The PDK used here is IHP SG13G2 with a modified .lib file: the timing, capacitance and power values were changed, while the .lef, .gds and wire RC files are unchanged. All results below are for the modified .lib, and differ from what the original PDK gives.

[src/rtl/ram_arbiter.sv]
// Arbiter sharing a single-port RAM between the CPU memory path and a debug/loader port.
// Define ARB_RR_EN for round-robin arbitration on ties; the default build gives the CPU fixed priority.
module ram_arbiter #(
   parameter int ADDR_W = 8,
   parameter int DATA_W = 8,
   parameter int RD_LAT = 1
) (
   input  logic              ARB_clk,
   input  logic              ARB_rst,
   input  logic              cpu_req,
   input  logic              cpu_we,
   input  logic [ADDR_W-1:0] cpu_addr,
   input  logic [DATA_W-1:0] cpu_wdata,
   output logic              cpu_ack,
   output logic [DATA_W-1:0] cpu_rdata,
   input  logic              dbg_req,
   input  logic              dbg_we,
   input  logic [ADDR_W-1:0] dbg_addr,
   input  logic [DATA_W-1:0] dbg_wdata,
   output logic              dbg_ack,
   output logic [DATA_W-1:0] dbg_rdata,
   output logic [ADDR_W-1:0] ram_addr,
   output logic [DATA_W-1:0] ram_wdata,
   output logic              ram_we,
   output logic              ram_re,
   input  logic [DATA_W-1:0] ram_rdata,
   output logic              busy,
   output logic              owner
);

   localparam int CNT_W = 2;

   typedef enum logic [1:0] {
      ST_IDLE,
      ST_GRANT,
      ST_WAIT,
      ST_DONE
   } state_t;

   state_t             state_q,      state_d;
   logic               we_q,         we_d;
   logic [CNT_W-1:0]   cnt_q,        cnt_d;
   logic               owner_q,      owner_d;
   logic               last_owner_q, last_owner_d;
   logic [ADDR_W-1:0]  ram_addr_q,   ram_addr_d;
   logic [DATA_W-1:0]  ram_wdata_q,  ram_wdata_d;
   logic               ram_we_q,     ram_we_d;
   logic               ram_re_q,     ram_re_d;
   logic               cpu_ack_q,    cpu_ack_d;
   logic               dbg_ack_q,    dbg_ack_d;
   logic [DATA_W-1:0]  cpu_rdata_q,  cpu_rdata_d;
   logic [DATA_W-1:0]  dbg_rdata_q,  dbg_rdata_d;
   logic               busy_q,       busy_d;
   logic               grant_dbg;

`ifdef ARB_RR_EN
   // On a tie, the requester that was not served last goes next.
   assign grant_dbg = dbg_req && (!cpu_req || !last_owner_q);
`else
   logic unused_last_owner;
   assign grant_dbg         = dbg_req && !cpu_req;
   assign unused_last_owner = last_owner_q;
`endif

   // Outputs are computed from the next state so every output is a flop.
   always_comb begin
      // NOTE: every variable gets a default before the case so no path leaves it unassigned and infers a latch.
      state_d      = state_q;
      we_d         = we_q;
      cnt_d        = cnt_q;
      owner_d      = owner_q;
      last_owner_d = last_owner_q;
      ram_addr_d   = ram_addr_q;
      ram_wdata_d  = ram_wdata_q;
      ram_we_d     = 1'b0;
      ram_re_d     = 1'b0;
      cpu_ack_d    = 1'b0;
      dbg_ack_d    = 1'b0;
      cpu_rdata_d  = cpu_rdata_q;
      dbg_rdata_d  = dbg_rdata_q;

      case (state_q)
         ST_IDLE: begin
            if (cpu_req || dbg_req) begin
               owner_d     = grant_dbg;
               we_d        = grant_dbg ? dbg_we    : cpu_we;
               ram_addr_d  = grant_dbg ? dbg_addr  : cpu_addr;
               ram_wdata_d = grant_dbg ? dbg_wdata : cpu_wdata;
               ram_we_d    = we_d;
               ram_re_d    = !we_d;
               state_d     = ST_GRANT;
            end
         end

         ST_GRANT: begin
            if (we_q) begin
               cpu_ack_d = !owner_q;
               dbg_ack_d = owner_q;
               state_d   = ST_DONE;
            end else begin
               cnt_d   = CNT_W'(RD_LAT - 1);
               state_d = ST_WAIT;
            end
         end

         ST_WAIT: begin
            if (cnt_q == '0) begin
               if (owner_q) begin
                  dbg_rdata_d = ram_rdata;
               end else begin
                  cpu_rdata_d = ram_rdata;
               end
               cpu_ack_d = !owner_q;
               dbg_ack_d = owner_q;
               state_d   = ST_DONE;
            end else begin
               cnt_d = cnt_q - 1'b1;
            end
         end

         ST_DONE: begin
            last_owner_d = owner_q;
            state_d      = ST_IDLE;
         end

         default: state_d = ST_IDLE;
      endcase

      busy_d = (state_d != ST_IDLE);
   end

   always_ff @(posedge ARB_clk or posedge ARB_rst) begin
      if (ARB_rst) begin
         state_q      <= ST_IDLE;
         we_q         <= 1'b0;
         cnt_q        <= '0;
         owner_q      <= 1'b0;
         last_owner_q <= 1'b1;
         ram_addr_q   <= '0;
         ram_wdata_q  <= '0;
         ram_we_q     <= 1'b0;
         ram_re_q     <= 1'b0;
         cpu_ack_q    <= 1'b0;
         dbg_ack_q    <= 1'b0;
         cpu_rdata_q  <= '0;
         dbg_rdata_q  <= '0;
         busy_q       <= 1'b0;
      end else begin
         // NOTE: non-blocking assignments so every flop samples the pre-edge value of the others.
         state_q      <= state_d;
         we_q         <= we_d;
         cnt_q        <= cnt_d;
         owner_q      <= owner_d;
         last_owner_q <= last_owner_d;
         ram_addr_q   <= ram_addr_d;
         ram_wdata_q  <= ram_wdata_d;
         ram_we_q     <= ram_we_d;
         ram_re_q     <= ram_re_d;
         cpu_ack_q    <= cpu_ack_d;
         dbg_ack_q    <= dbg_ack_d;
         cpu_rdata_q  <= cpu_rdata_d;
         dbg_rdata_q  <= dbg_rdata_d;
         busy_q       <= busy_d;
      end
   end

   assign cpu_ack   = cpu_ack_q;
   assign dbg_ack   = dbg_ack_q;
   assign cpu_rdata = cpu_rdata_q;
   assign dbg_rdata = dbg_rdata_q;
   assign ram_addr  = ram_addr_q;
   assign ram_wdata = ram_wdata_q;
   assign ram_we    = ram_we_q;
   assign ram_re    = ram_re_q;
   assign busy      = busy_q;
   assign owner     = owner_q;

endmodule
[config.mk]
export PLATFORM = ihp-sg13g2
export DESIGN_NAME = ram_arbiter
export DESIGN_NICKNAME = d
export VERILOG_FILES = /design/src/rtl/ram_arbiter.sv
export SDC_FILE = /design/constraint.sdc
export NUM_CORES = 1
export LEC_CHECK = 0
export ABC_AREA = 1
export ABC_CLOCK_PERIOD_IN_PS = 3820
export BUFFER_PORTS_ARGS = -buffer_cell sg13g2_buf_2
export CAP_MARGIN = 20
export CORE_ASPECT_RATIO = 1.75
export CORE_UTILIZATION = 40
export DETAILED_ROUTE_END_ITERATION = 7
export LIB_FILES = /design/modified/sg13g2_stdcell_typ_1p20V_25C.lib
export PLACE_DENSITY = 0.79
export SLEW_MARGIN = 40
export SYNTH_ARGS = -nofsm -noshare
export SYNTH_HDL_FRONTEND = slang
export SYNTH_SLANG_ARGS = --single-unit
[constraint.sdc]
create_clock -name ARB_clk -period 3.82 [get_ports ARB_clk]
set_input_delay 0.764 -clock ARB_clk [delete_from_list [all_inputs] [get_ports ARB_clk]]
set_output_delay 0.764 -clock ARB_clk [all_outputs]
set_load 0.005 [all_outputs]
[ihp-sg13g2_excerpts/config.mk]
# Excerpt of ihp-sg13g2/config.mk
# The design's config.mk overrides what is set with ?=.
export DONT_USE_CELLS += \
sg13g2_lgcp_1 \
sg13g2_sighold \
sg13g2_slgcp_1 \
sg13g2_dfrbp_2
export MIN_ROUTING_LAYER    ?= Metal2
export MAX_ROUTING_LAYER    ?= Metal5
[ihp-sg13g2_excerpts/tech.lef]
# Excerpt of ihp-sg13g2/lef/sg13g2_tech.lef
LAYER Metal1
  TYPE ROUTING ;
  DIRECTION HORIZONTAL ;
  PITCH 0.42 ;
  WIDTH 0.16 ;
END Metal1
LAYER Metal2
  TYPE ROUTING ;
  DIRECTION VERTICAL ;
  PITCH 0.48 ;
  WIDTH 0.20 ;
END Metal2
LAYER Metal3
  TYPE ROUTING ;
  DIRECTION HORIZONTAL ;
  PITCH 0.42 ;
  WIDTH 0.20 ;
END Metal3
LAYER Metal4
  TYPE ROUTING ;
  DIRECTION VERTICAL ;
  PITCH 0.48 ;
  WIDTH 0.20 ;
END Metal4
LAYER Metal5
  TYPE ROUTING ;
  DIRECTION HORIZONTAL ;
  PITCH 0.42 ;
  WIDTH 0.20 ;
END Metal5
# Excerpt of ihp-sg13g2/lef/sg13g2_stdcell.lef
SITE CoreSite
  CLASS CORE ;
  SIZE 0.48 BY 3.78 ;
END CoreSite
[ihp-sg13g2_excerpts/setRC.tcl]
# Excerpt of ihp-sg13g2/setRC.tcl
# Resistance in kohm and capacitance in pF, per um of wire. Final timing uses extracted values instead.
set_layer_rc -layer Metal2 -resistance 2.53519E-03 -capacitance 1.69121E-04
set_layer_rc -layer Metal3 -resistance 1.54329E-03 -capacitance 1.82832E-04
set_layer_rc -layer Metal4 -resistance 6.31424E-04 -capacitance 1.66454E-04
set_layer_rc -layer Metal5 -resistance 6.84051E-04 -capacitance 8.57431E-05
set_wire_rc -signal -resistance 2.07259E-03 -capacitance 1.73072E-04
set_wire_rc -clock -resistance 2.48603E-03 -capacitance 1.44812E-04
[ihp-sg13g2_excerpts/modified/cells.lib]
/* modified .lib (not the original values) */
/* An excerpt, not the whole library; the values are the modified ones that the flow read. It holds,
   for a selection of cell families, the type with the most total area after synthesis of the first
   run. Some cells of the worst setup path after synthesis of the first run are included. Some of
   that path's arcs have their delay table, with only the index points near the path's slews and
   loads. The other tables are samples, cut to their first index points. Everything else is left
   out. */
/* /design/modified/sg13g2_stdcell_typ_1p20V_25C.lib (modified) */
library (sg13g2_stdcell_typ_1p20V_25C) {
  delay_model : table_lookup;
  capacitive_load_unit (1,pf);
  leakage_power_unit : "1pW";
  time_unit : "1ns";
  voltage_unit : "1V";
  nom_voltage : 1.2;
  power_lut_template (POWER_7x7ds1) {
    variable_1 : input_transition_time;
    variable_2 : total_output_net_capacitance;
  }
  lu_table_template (TIMING_DELAY_7x7ds1) {
    variable_1 : input_net_transition;
    variable_2 : total_output_net_capacitance;
  }
  power_lut_template (passive_POWER_7x1ds1) {
    variable_1 : input_transition_time;
  }
  cell (sg13g2_a21oi_1) {
    area : 9.072;
    cell_leakage_power : 171.716;
    pin (Y) {
      direction : "output";
      function : "!((A1*A2)+B1)";
      timing () {
        related_pin : "A2";
        timing_sense : negative_unate;
        timing_type : combinational;
        cell_rise (TIMING_DELAY_7x7ds1) {
          index_1 ("0.0186, 0.0966, 0.174");
          index_2 ("0.001, 0.0234");
          values ( \
            "0.0582422, 0.197638", \
            "0.088112, 0.232815", \
            "0.106144, 0.262325" \
          );
        }
      }
      internal_power () {
        related_pin : "B1";
        rise_power (POWER_7x7ds1) {
          index_1 ("0.0186, 0.0966, 0.174");
          index_2 ("0.001, 0.0234");
          values ( \
            "0.0015213, 0.00182483", \
            "0.00148097, 0.00165601", \
            "0.00158544, 0.00160408" \
          );
        }
      }
    }
    pin (A1) {
      direction : "input";
      capacitance : 0.00313448;
    }
    pin (A2) {
      direction : "input";
      capacitance : 0.00317147;
    }
    pin (B1) {
      direction : "input";
      capacitance : 0.00299342;
    }
  }
  cell (sg13g2_buf_8) {
    area : 23.5872;
    cell_leakage_power : 755.032;
    pin (X) {
      direction : "output";
      function : "A";
      timing () {
        related_pin : "A";
        timing_sense : positive_unate;
        timing_type : combinational;
        cell_rise (TIMING_DELAY_7x7ds1) {
          index_1 ("0.0186, 0.0966, 0.174");
          index_2 ("0.001, 0.1872");
          values ( \
            "0.0949797, 0.218809", \
            "0.159253, 0.285081", \
            "0.201069, 0.330235" \
          );
        }
      }
    }
    pin (A) {
      direction : "input";
      capacitance : 0.00668131;
    }
  }
  cell (sg13g2_dfrbpq_1) {
    area : 48.9888;
    cell_leakage_power : 566.673;
    pin (Q) {
      direction : "output";
      function : "IQ";
      timing () {
        related_pin : "CLK";
        timing_sense : non_unate;
        timing_type : rising_edge;
        cell_rise (TIMING_DELAY_7x7ds1) {
          index_1 ("0.0186, 0.0966, 0.174");
          index_2 ("0.001, 0.0234");
          values ( \
            "0.228216, 0.323472", \
            "0.283069, 0.379165", \
            "0.320546, 0.416465" \
          );
        }
      }
    }
    pin (CLK) {
      direction : "input";
      capacitance : 0.00279738;
      internal_power () {
        rise_power (passive_POWER_7x1ds1) {
          index_1 ("0.0186, 0.0966");
          values ( \
            "0.00927931, 0.00895482" \
          );
        }
      }
    }
    pin (D) {
      direction : "input";
      capacitance : 0.00143382;
    }
    pin (RESET_B) {
      direction : "input";
      capacitance : 0.00513753;
    }
    ff (IQ,IQN) {
      clear : "RESET_B'";
      clocked_on : "CLK";
      next_state : "D";
    }
  }
  cell (sg13g2_inv_1) {
    area : 5.4432;
    cell_leakage_power : 75.6038;
    pin (Y) {
      direction : "output";
      function : "!(A)";
      timing () {
        related_pin : "A";
        timing_sense : negative_unate;
        timing_type : combinational;
        cell_rise (TIMING_DELAY_7x7ds1) {
          index_1 ("0.0186, 0.0966");
          index_2 ("0.001, 0.0234");
          values ( \
            "0.0304358, 0.125647", \
            "0.0589534, 0.188521" \
          );
        }
      }
    }
    pin (A) {
      direction : "input";
      capacitance : 0.00203589;
    }
  }
  cell (sg13g2_nand2_1) {
    area : 7.2576;
    cell_leakage_power : 95.8698;
    pin (Y) {
      direction : "output";
      function : "!(A*B)";
      timing () {
        related_pin : "A";
        timing_sense : negative_unate;
        timing_type : combinational;
        cell_fall (TIMING_DELAY_7x7ds1) {
          index_1 ("0.0186, 0.0966");
          index_2 ("0.001, 0.0234");
          values ( \
            "0.0370836, 0.152695", \
            "0.0651054, 0.203687" \
          );
        }
      }
    }
    pin (A) {
      direction : "input";
      capacitance : 0.00239532;
    }
    pin (B) {
      direction : "input";
      capacitance : 0.00247184;
    }
  }
  cell (sg13g2_nand2_2) {
    area : 10.8864;
    pin (Y) {
      direction : "output";
      function : "!(A*B)";
      timing () {
        related_pin : "A";
        timing_sense : negative_unate;
        timing_type : combinational;
        cell_fall (TIMING_DELAY_7x7ds1) {
          index_1 ("0.0186, 0.0966, 0.174");
          index_2 ("0.001, 0.0468, 0.078");
          values ( \
            "0.0341436, 0.158039, 0.239832", \
            "0.059857, 0.208959, 0.291745", \
            "0.0743651, 0.253187, 0.341052" \
          );
        }
      }
    }
    pin (A) {
      direction : "input";
      capacitance : 0.00464104;
    }
    pin (B) {
      direction : "input";
      capacitance : 0.0047419;
    }
  }
  cell (sg13g2_nor2_1) {
    area : 7.2576;
    cell_leakage_power : 68.8265;
    pin (Y) {
      direction : "output";
      function : "!(A+B)";
      timing () {
        related_pin : "A";
        timing_sense : negative_unate;
        timing_type : combinational;
        cell_rise (TIMING_DELAY_7x7ds1) {
          index_1 ("0.0186, 0.0966, 0.174");
          index_2 ("0.001, 0.0234, 0.039");
          values ( \
            "0.0583076, 0.240355, 0.365147", \
            "0.0911987, 0.283616, 0.408828", \
            "0.109071, 0.321362, 0.448172" \
          );
        }
      }
      internal_power () {
        related_pin : "B";
        rise_power (POWER_7x7ds1) {
          index_1 ("0.0186, 0.0966, 0.174");
          index_2 ("0.001, 0.0234");
          values ( \
            "0.00173909, 0.00206437", \
            "0.00167415, 0.00186717", \
            "0.00179412, 0.00184995" \
          );
        }
      }
    }
    pin (A) {
      direction : "input";
      capacitance : 0.0022501;
    }
    pin (B) {
      direction : "input";
      capacitance : 0.0021601;
    }
  }
}
(results with the modified .lib)
-- Use of the excerpt's cells after synthesis of the first run
- instances and area (library cell ; count ; area (µm²)):
    dfrbpq_1 ; 43 ; 2106.5
    a21oi_1 ; 46 ; 417.3
    nor2_1 ; 33 ; 239.5
    nand2_1 ; 30 ; 217.7
    inv_1 ; 16 ; 87.1
    buf_8 ; 3 ; 70.8
    nand2_2 ; 3 ; 32.7
    types not in the excerpt (10) ; 27 ; 290.2
    all cells ; 201 ; 3461.8

-- Cell delays on the worst setup path before layout of the first run
No wires, ideal clock.
- path kind: input port to flip-flop
- input arrival: 0.7640 ns
- arc by arc (library cell ; arc ; edges ; input transition (ns) ; load (pF) ; cell delay (ns)):
    inv_1 ; A to Y ; fall to rise ; 0.0000 ; 0.0073 ; 0.0481
    nand2_2 ; A to Y ; rise to fall ; 0.0502 ; 0.0271 ; 0.1209
    inv_2 ; A to Y ; fall to rise ; 0.1156 ; 0.0238 ; 0.1258
    buf_8 ; A to X ; rise to rise ; 0.1044 ; 0.0243 ; 0.1793
    nand2_1 ; A to Y ; rise to fall ; 0.0502 ; 0.0031 ; 0.0603
    a21oi_1 ; A2 to Y ; fall to rise ; 0.0447 ; 0.0014 ; 0.0709
- arrival: 1.3692 ns
- data required time: 3.6386 ns
- setup slack: 2.2695 ns

(results with the modified .lib)
==> qor.yml, run 1 <==
drt_wl_total_um: 7270
cts_sinks: 43
drive_above_1_share_pct: 37.0
cts_hold_buf: 0
tapCellCount: 0
final_cells: 311
syn-num-nets: 247
critPathCaptureType: "flip-flop"
holdWs_ps: 446
yosysWarningCount: 1
p_per_area_nw_per_um2: 313
cp-start-kind: "flip-flop"
placed_cells: 297
critPathLaunch: "state_q[1]$_DFF_PP0_"
drc: 0
fmax_mhz: 563
area_growth_pct: 28.6
cts_buffers: 9
drv_fanout: 0
clock_path_buffers: 2
cts-resized-gates: 0
postCtsSetupBuffers: 0
fp.dieW_um: 105
min_delay_path_depth: 2
rsz0062_at_grt: "false"
ir_worst_vdd_uv: 3220
routedWlPerCell_um: 23.4
cp_max_fo: 8
finalClockSkew_ps: 7.36
synth_seq_cells: 43
place_congestion: 0.519
synth.area.top_cells: "dfrbpq_1, a21oi_1, nor2_1"
io_pins: 84
grt_use_total_pct: 6.40
min_period_ps: 1780
syn_area_per_cell_um2: 17.2
arrival_ps: 2000
dieArea_um2: 16600
slew_violations: 0
vias: 1694
io_buffers: 83
hpwlAfterDp_um: 6050
fp.dieH_um: 158
status: "complete, no violations"
clk_pin_slew_ps: 80
worstPathCellList: "inv_4, nor2_2, nand2_2, nor2_2, buf_1, buf_1, nor2_1, a21oi_1"
synthCells: 201
setup_violations: 0
first_pass_iters: 4
r2r-start: "state_q[1]$_DFF_PP0_"
grt_pass1_wl_um: 11300
antenna_found_initial: 0
worstMarginPinSlew_ps: 391
fp-row-count: 32
initialDrtViolationCount: 72
initial_core_util_pct: 41.1
rr_worst_depth: 8
synth.distinct_cells: 17
crit_type: "reg -> reg"
cts_root_buf: "buf_4"
hold_path_class: "reg -> reg"
vias_per_cell: 5.45
period_share_pct: 46.5
ys.flop_type: "dfrbpq_1"
ys_seq_area_share_pct: 60.9
place_area_um2: 4250
antenna_cells: 0
grt_max_degree: 9
hold_start: "cpu_rdata[1]$_DFFE_PP0P_"
slowest_stage: "buf_1"
grt_overflow: 0
final_area_um2: 4450
power.total_uw: 1390
yosysTopAreaCell: "dfrbpq_1"
hold_viol_final: 0
slew_headroom_pct: 84.4
clkLatencyLatePin_ps: 400
r2r_slack_ps: 2040
cp_slowest_stage_delay_ps: 340
fin_nets: 354
syn-cell-area_um2: 3460
tns_ps: 0
drv_cap: 0
htreeDepth: 3
cts_tree: "done"
ant_nets: 0
synth.top_cell.area_share_pct: 60.9
required_ps: 4040
r2r_end: "dbg_rdata[4]$_DFFE_PP0P_"
grt_pass1_vias: 1699
leakage_uw: 0.286
min_to: "cpu_rdata[1]$_DFFE_PP0P_"
core_um2: 8420
-- layout make-up --
type                    count  area [µm²]
multi-input cells         131        1120
inverters                  20         123
repair buffers            103         898
flip-flops and latches     43        2110
clock buffers              14         203
fillers                   502        3970
-- metrics by stage --
stage               setup WS [ps]  util, %
finish                       2040     52.9
global route                 1880     52.9
CTS                          2040     52.9
detailed placement           1650     50.5
global placement             1680     50.5
floorplan                    1520        -
-- power by group --
group / total [µW] / internal (µW) / switching [µW]
Combinational: 387 / 171 / 216
Sequential: 784 / 725 / 59.5
Clock: 221 / 126 / 94.8
-- Yosys cell counts (3+ instances only) --
master and instances:
a21oi_1 46, a21oi_2 4, buf_2 3, buf_8 3, dfrbpq_1 43, inv_1 16
nand2_1 30, nand2_2 3, nand3_1 4, nor2_1 33, nor2_2 7
-- registers in the layout, summed over array words and instances (netlist names) --
register,cells
we_q,1
state_q,2
cpu_ack,1
cnt_q,2
dbg_ack,1
owner,1
dbg_rdata,8
ram_wdata,8
ram_we,1
ram_addr,8
cpu_rdata,8
ram_re,1
busy,1
-- worst max path at each step --
| stage | endpoint | slack (ps) | cells past startpoint |
|---|---|---|---|
| after floorplan | busy$_DFF_PP0_ | 1520 | 1 |
| after global placement | state_q[1]$_DFF_PP0_ | 1680 | 4 |
| after detailed placement | state_q[0]$_DFF_PP0_ | 1650 | 4 |
| after CTS | dbg_rdata[4]$_DFFE_PP0P_ | 2040 | 8 |
| final | dbg_rdata[4]$_DFFE_PP0P_ | 2040 | 8 |
| after global routing | dbg_rdata[4]$_DFFE_PP0P_ | 1880 | 8 |
-- cells by family after synthesis --
family                 count (synthesis)  synth area share (%)
buffers and inverters                 27                  6.81
and+or+nand+nor                       79                  18.0
AOI/OAI and AO/OA                     52                  14.4
DFF                                   43                  60.9
-- layout by cell type, fill, tap and decap left out --
master	Yosys	final
nor2_2	7	7
a21oi_1	46	46
a22oi_1	2	2
nand2_1	30	30
nand4_1	1	1
dfrbpq_1	43	43
buf_2	3	83
nand2b_1	1	1
buf_4	1	14
nor2_1	33	33
a21oi_2	4	4
inv_2	2	2
nand3_1	4	4
inv_4	2	2
inv_1	16	16
buf_1	0	20
nand2_2	3	3
-- per-layer routing --
| layer | track usage [%] | routed length (µm) | vias to the layer above |
|---|---|---|---|
| Metal1 | - | - | 907 |
| Metal2 | 18.5 | 4340 | 751 |
| Metal3 | 8.41 | 2800 | 36 |
| Metal4 | 0 | 137 | 0 |
| Metal5 | 0 | 0 | - |
-- critical path: cells and delay by family, from the launching register on --
kind	cells	cell delay, ps
flip-flops	1	330
AO/OA/AOI/OAI	1	80
AND/OR/NAND/NOR	4	460
buffers and inverters	3	730
No activity file was read; power rests on OpenSTA's default activity.
==> inputs of run 2 (changes only) <==
ABC_CLOCK_PERIOD_IN_PS = 1500   (was 3820)
PLACE_DENSITY = 0.82   (was 0.79)
clock period = 1.5 ns   (was 3.82 ns; I/O delays follow)
(results with the modified .lib)
==> qor.yml, run 2 (synthesis gave the netlist of run 1 again) <==
fin_nets: 363
tns_ps: 0
worstPathCellList: "inv_1, nand2_1, inv_2, nand2_2, buf_1, a21oi_1, a21oi_1"
grt_use_total_pct: 6.40
worstMarginPinSlew_ps: 378
final_util_pct: 54.4
crit_family: "buffers and inverters"
fp.dieW_um: 105
arrival_ps: 1610
drive_above_1_share_pct: 40.3
drv_fanout: 0
finalClockSkew_ps: 3.43
power.total_uw: 3630
drc: 0
path_buf_inv: 3
cts_root_buf: "buf_4"
clkLatencyLatePin_ps: 390
cts_hold_buf: 0
dieArea_um2: 16600
crit_top_cell: "a21oi_1"
cp_slowest_stage_delay_ps: 320
critPathCaptureType: "flip-flop"
cp_max_fo: 8
status: "complete, no violations"
drt-metal2-wl_um: 4410
grt_pass1_vias: 1708
rsz0062_at_grt: "false"
hpwlAfterDp_um: 6250
fp-row-count: 32
area_growth_pct: 32.2
antenna_cells: 0
clk_pin_slew_ps: 70
antenna_found_initial: 0
cp-start-kind: "flip-flop"
mostFrequentLayoutCell: "buf_2"
period_share_pct: 92.2
ant_nets: 0
place_congestion: 0.529
required_ps: 1730
cts_tree: "done"
drv_cap: 0
ir_worst_vdd_uv: 6280
slowest_stage: "buf_1"
clock_path_buffers: 2
grt_max_degree: 9
final_area_um2: 4580
slew_violations: 0
htreeDepth: 3
vias_per_cell: 5.16
fp.dieH_um: 158
grt_pass1_wl_um: 11200
wl_metal3_um: 3030
first_pass_iters: 4
metal4WireLength_um: 35
drt_wl_total_um: 7480
initial_core_util_pct: 41.1
hold_viol_final: 0
fmax_mhz: 723
io_pins: 84
p_per_area_nw_per_um2: 792
slew_headroom_pct: 84.9
min_period_ps: 1380
setup_violations: 0
place_area_um2: 4280
initialDrtViolationCount: 83
hold_path_class: "in -> reg"
vias: 1652
cts_sinks: 43
core_um2: 8420
leakage_uw: 0.278
tapCellCount: 0
final_cell_mix: "buf_2, a21oi_1, dfrbpq_1"
io_buffers: 83
cts_buffers: 9
routedWlPerCell_um: 23.4
crit_type: "reg -> reg"
grt_overflow: 0
## run 2: cell count changes in the layout (fill, tap and decap cells not counted), sizes merged
| cell | delta |
|---|---|
| buf | +9 |
## run 2: metrics by stage
step	worst slack [ps]	hold slack (ps)	std cells
6_report	118	107	320
5_1_grt	11.1	68.9	320
4_1_cts	36.6	86.8	313
3_5_place_dp	74.2	423	299
3_3_place_gp	127	417	299
2_1_floorplan	292	399	201
## run 2: path summary, 6_finish.rpt
kind,start,to,slack (ps),cells after the start
worst min-delay path,cpu_req,owner$_DFFE_PP0P_,110,2
min in group asynchronous,ARB_rst,dbg_rdata[3]$_DFFE_PP0P_,290,2
worst min register to register,dbg_rdata[7]$_DFFE_PP0P_,dbg_rdata[7]$_DFFE_PP0P_,450,2
worst max register to register,state_q[0]$_DFF_PP0_,ram_wdata[2]$_DFFE_PP0P_,120,7
max in group asynchronous,ARB_rst,dbg_rdata[4]$_DFFE_PP0P_,670,3
worst max-delay path,state_q[0]$_DFF_PP0_,ram_wdata[2]$_DFFE_PP0P_,120,7
## run 2: layout make-up
class	instances	area [µm²]
Timing Repair Buffer	112	1010
Sequential cell	43	2110
Multi-Input combinational cell	131	1120
Clock buffer	14	203
Fill cell	504	3840
Inverter	20	125
## run 2: worst reg2reg max path, stage by stage (launching register included)
cell and delay [ps]:
dfrbpq_2 310, inv_1 70, nand2_1 80, inv_2 60, nand2_2 130, buf_1 320
a21oi_1 140, a21oi_1 100
## run 2: power by group
group | internal, µW | switching [µW]
registers | 1850 | 149
logic | 499 | 576
clock network | 320 | 233
total | 2670 | 957
## run 2: what timing repair did
item,in CTS,in global routing
setup buffers,0,7
gates resized for setup,0,9
setup endpoints to repair,0,17
## run 2: routing by layer
metal	global-route usage, %	up-vias	share of wire, %
Metal5	0	-	0
Metal1	-	917	-
Metal2	17.4	721	59
Metal3	9.21	14	41
Metal4	0	0	0.47
==> inputs of run 3 (changes only) <==
PLACE_DENSITY = 0.71   (was 0.82)
(results with the modified .lib)
==> qor.yml, run 3 (synthesis gave the netlist of run 1 again) <==
status: "complete, no violations"
initialDrtViolationCount: 45
grt_pass1_vias: 1813
vias: 1697
ir_worst_vdd_uv: 5030
p_per_area_nw_per_um2: 788
final_cell_mix: "buf_2, a21oi_1, dfrbpq_1"
fmax_mhz: 717
area_growth_pct: 31.4
io_pins: 84
clkLatencyLatePin_ps: 400
dieArea_um2: 16600
cts_buffers: 9
arrival_ps: 1610
drc: 0
drt-metal2-wl_um: 4500
leakage_uw: 0.282
grt_max_degree: 9
place_area_um2: 4310
cp_max_fo: 6
setup_violations: 0
grt_overflow: 0
worstMarginPinSlew_ps: 333
core_um2: 8420
clock_path_buffers: 2
rsz0062_at_grt: "true"
first_pass_iters: 4
cts_hold_buf: 0
period_share_pct: 93.0
drv_cap: 0
io_buffers: 83
final_cells: 320
required_ps: 1710
cp-start-kind: "flip-flop"
hpwlAfterDp_um: 6220
antenna_cells: 0
slew_headroom_pct: 86.7
cts_tree: "done"
fin_nets: 363
ant_nets: 0
drv_fanout: 0
cts_root_buf: "buf_4"
crit_type: "reg -> reg"
final_area_um2: 4550
tapCellCount: 0
fp.dieW_um: 105
metal4WireLength_um: 94
htreeDepth: 3
cts_sinks: 43
slew_violations: 0
grt_use_total_pct: 6.46
mostFrequentLayoutCell: "buf_2"
vias_per_cell: 5.30
drive_above_1_share_pct: 39.4
hold_viol_final: 0
routedWlPerCell_um: 23.7
grt_pass1_wl_um: 11500
drt_wl_total_um: 7600
fp.dieH_um: 158
place_congestion: 0.536
placed_cells: 303
initial_core_util_pct: 41.1
fp-row-count: 32
min_period_ps: 1400
finalClockSkew_ps: 12.3
clk_pin_slew_ps: 80
critPathCaptureType: "flip-flop"
hold_path_class: "in -> reg"
antenna_found_initial: 0
wl_metal3_um: 3000
final_util_pct: 54.1
## run 3: layer usage
layer   share of wire (%)  up-vias  global-route usage (%)
Metal1                  -      917                       -
Metal2                 59      761                    17.3
Metal3                 40       19                    9.38
Metal4                1.2        0                   0.177
Metal5                  0        -                       0
## run 3: worst paths after layout
check / slack, ps / end / from / depth (start not counted)
max: 100 / dbg_rdata[5]$_DFFE_PP0P_ / state_q[1]$_DFF_PP0_ / 7
min: 100 / owner$_DFFE_PP0P_ / cpu_req / 2
max reg2reg: 100 / dbg_rdata[5]$_DFFE_PP0P_ / state_q[1]$_DFF_PP0_ / 7
min reg2reg: 450 / cpu_rdata[0]$_DFFE_PP0P_ / cpu_rdata[0]$_DFFE_PP0P_ / 2
max in group asynchronous: 600 / busy$_DFF_PP0_ / ARB_rst / 4
min in group asynchronous: 300 / dbg_rdata[7]$_DFFE_PP0P_ / ARB_rst / 2
## run 3: area by class of cell
type                            count  area [µm²]
Clock buffer                       14         203
Timing Repair Buffer              112         996
Sequential cell                    43        2110
Inverter                           20         125
Fill cell                         492        3870
Multi-Input combinational cell    131        1120
## run 3: critical path: stages (launching register included)
cell      delay [ps]
dfrbpq_1         320
inv_4             70
nor2_2            90
nand2_2          110
nor2_2           180
buf_1            280
nor2_1            90
a21oi_1           90
## run 3: power by group
part,total (µW),switching [µW],internal (µW)
Clock,571,251,320
Combinational,1030,561,472
Sequential,1980,138,1850
## run 3: repair_timing
action	CTS	global route
endpoints found under the hold margin	0	0
setup buffers	0	3
endpoints found under the setup margin	0	16
gates resized for setup	0	4
## run 3: per-stage QoR
step / setup slack (ps) / total power (µW) / hold slack (ps) / setup TNS [ps]
2_1_floorplan: 292 / 2510 / 399 / 0
3_3_place_gp: 139 / 3010 / 416 / 0
3_5_place_dp: 108 / 3040 / 420 / 0
4_1_cts: 102 / 3600 / 84.4 / 0
5_1_grt: -50.7 / 3840 / 53.4 / -134
6_report: 105 / 3590 / 105 / 0
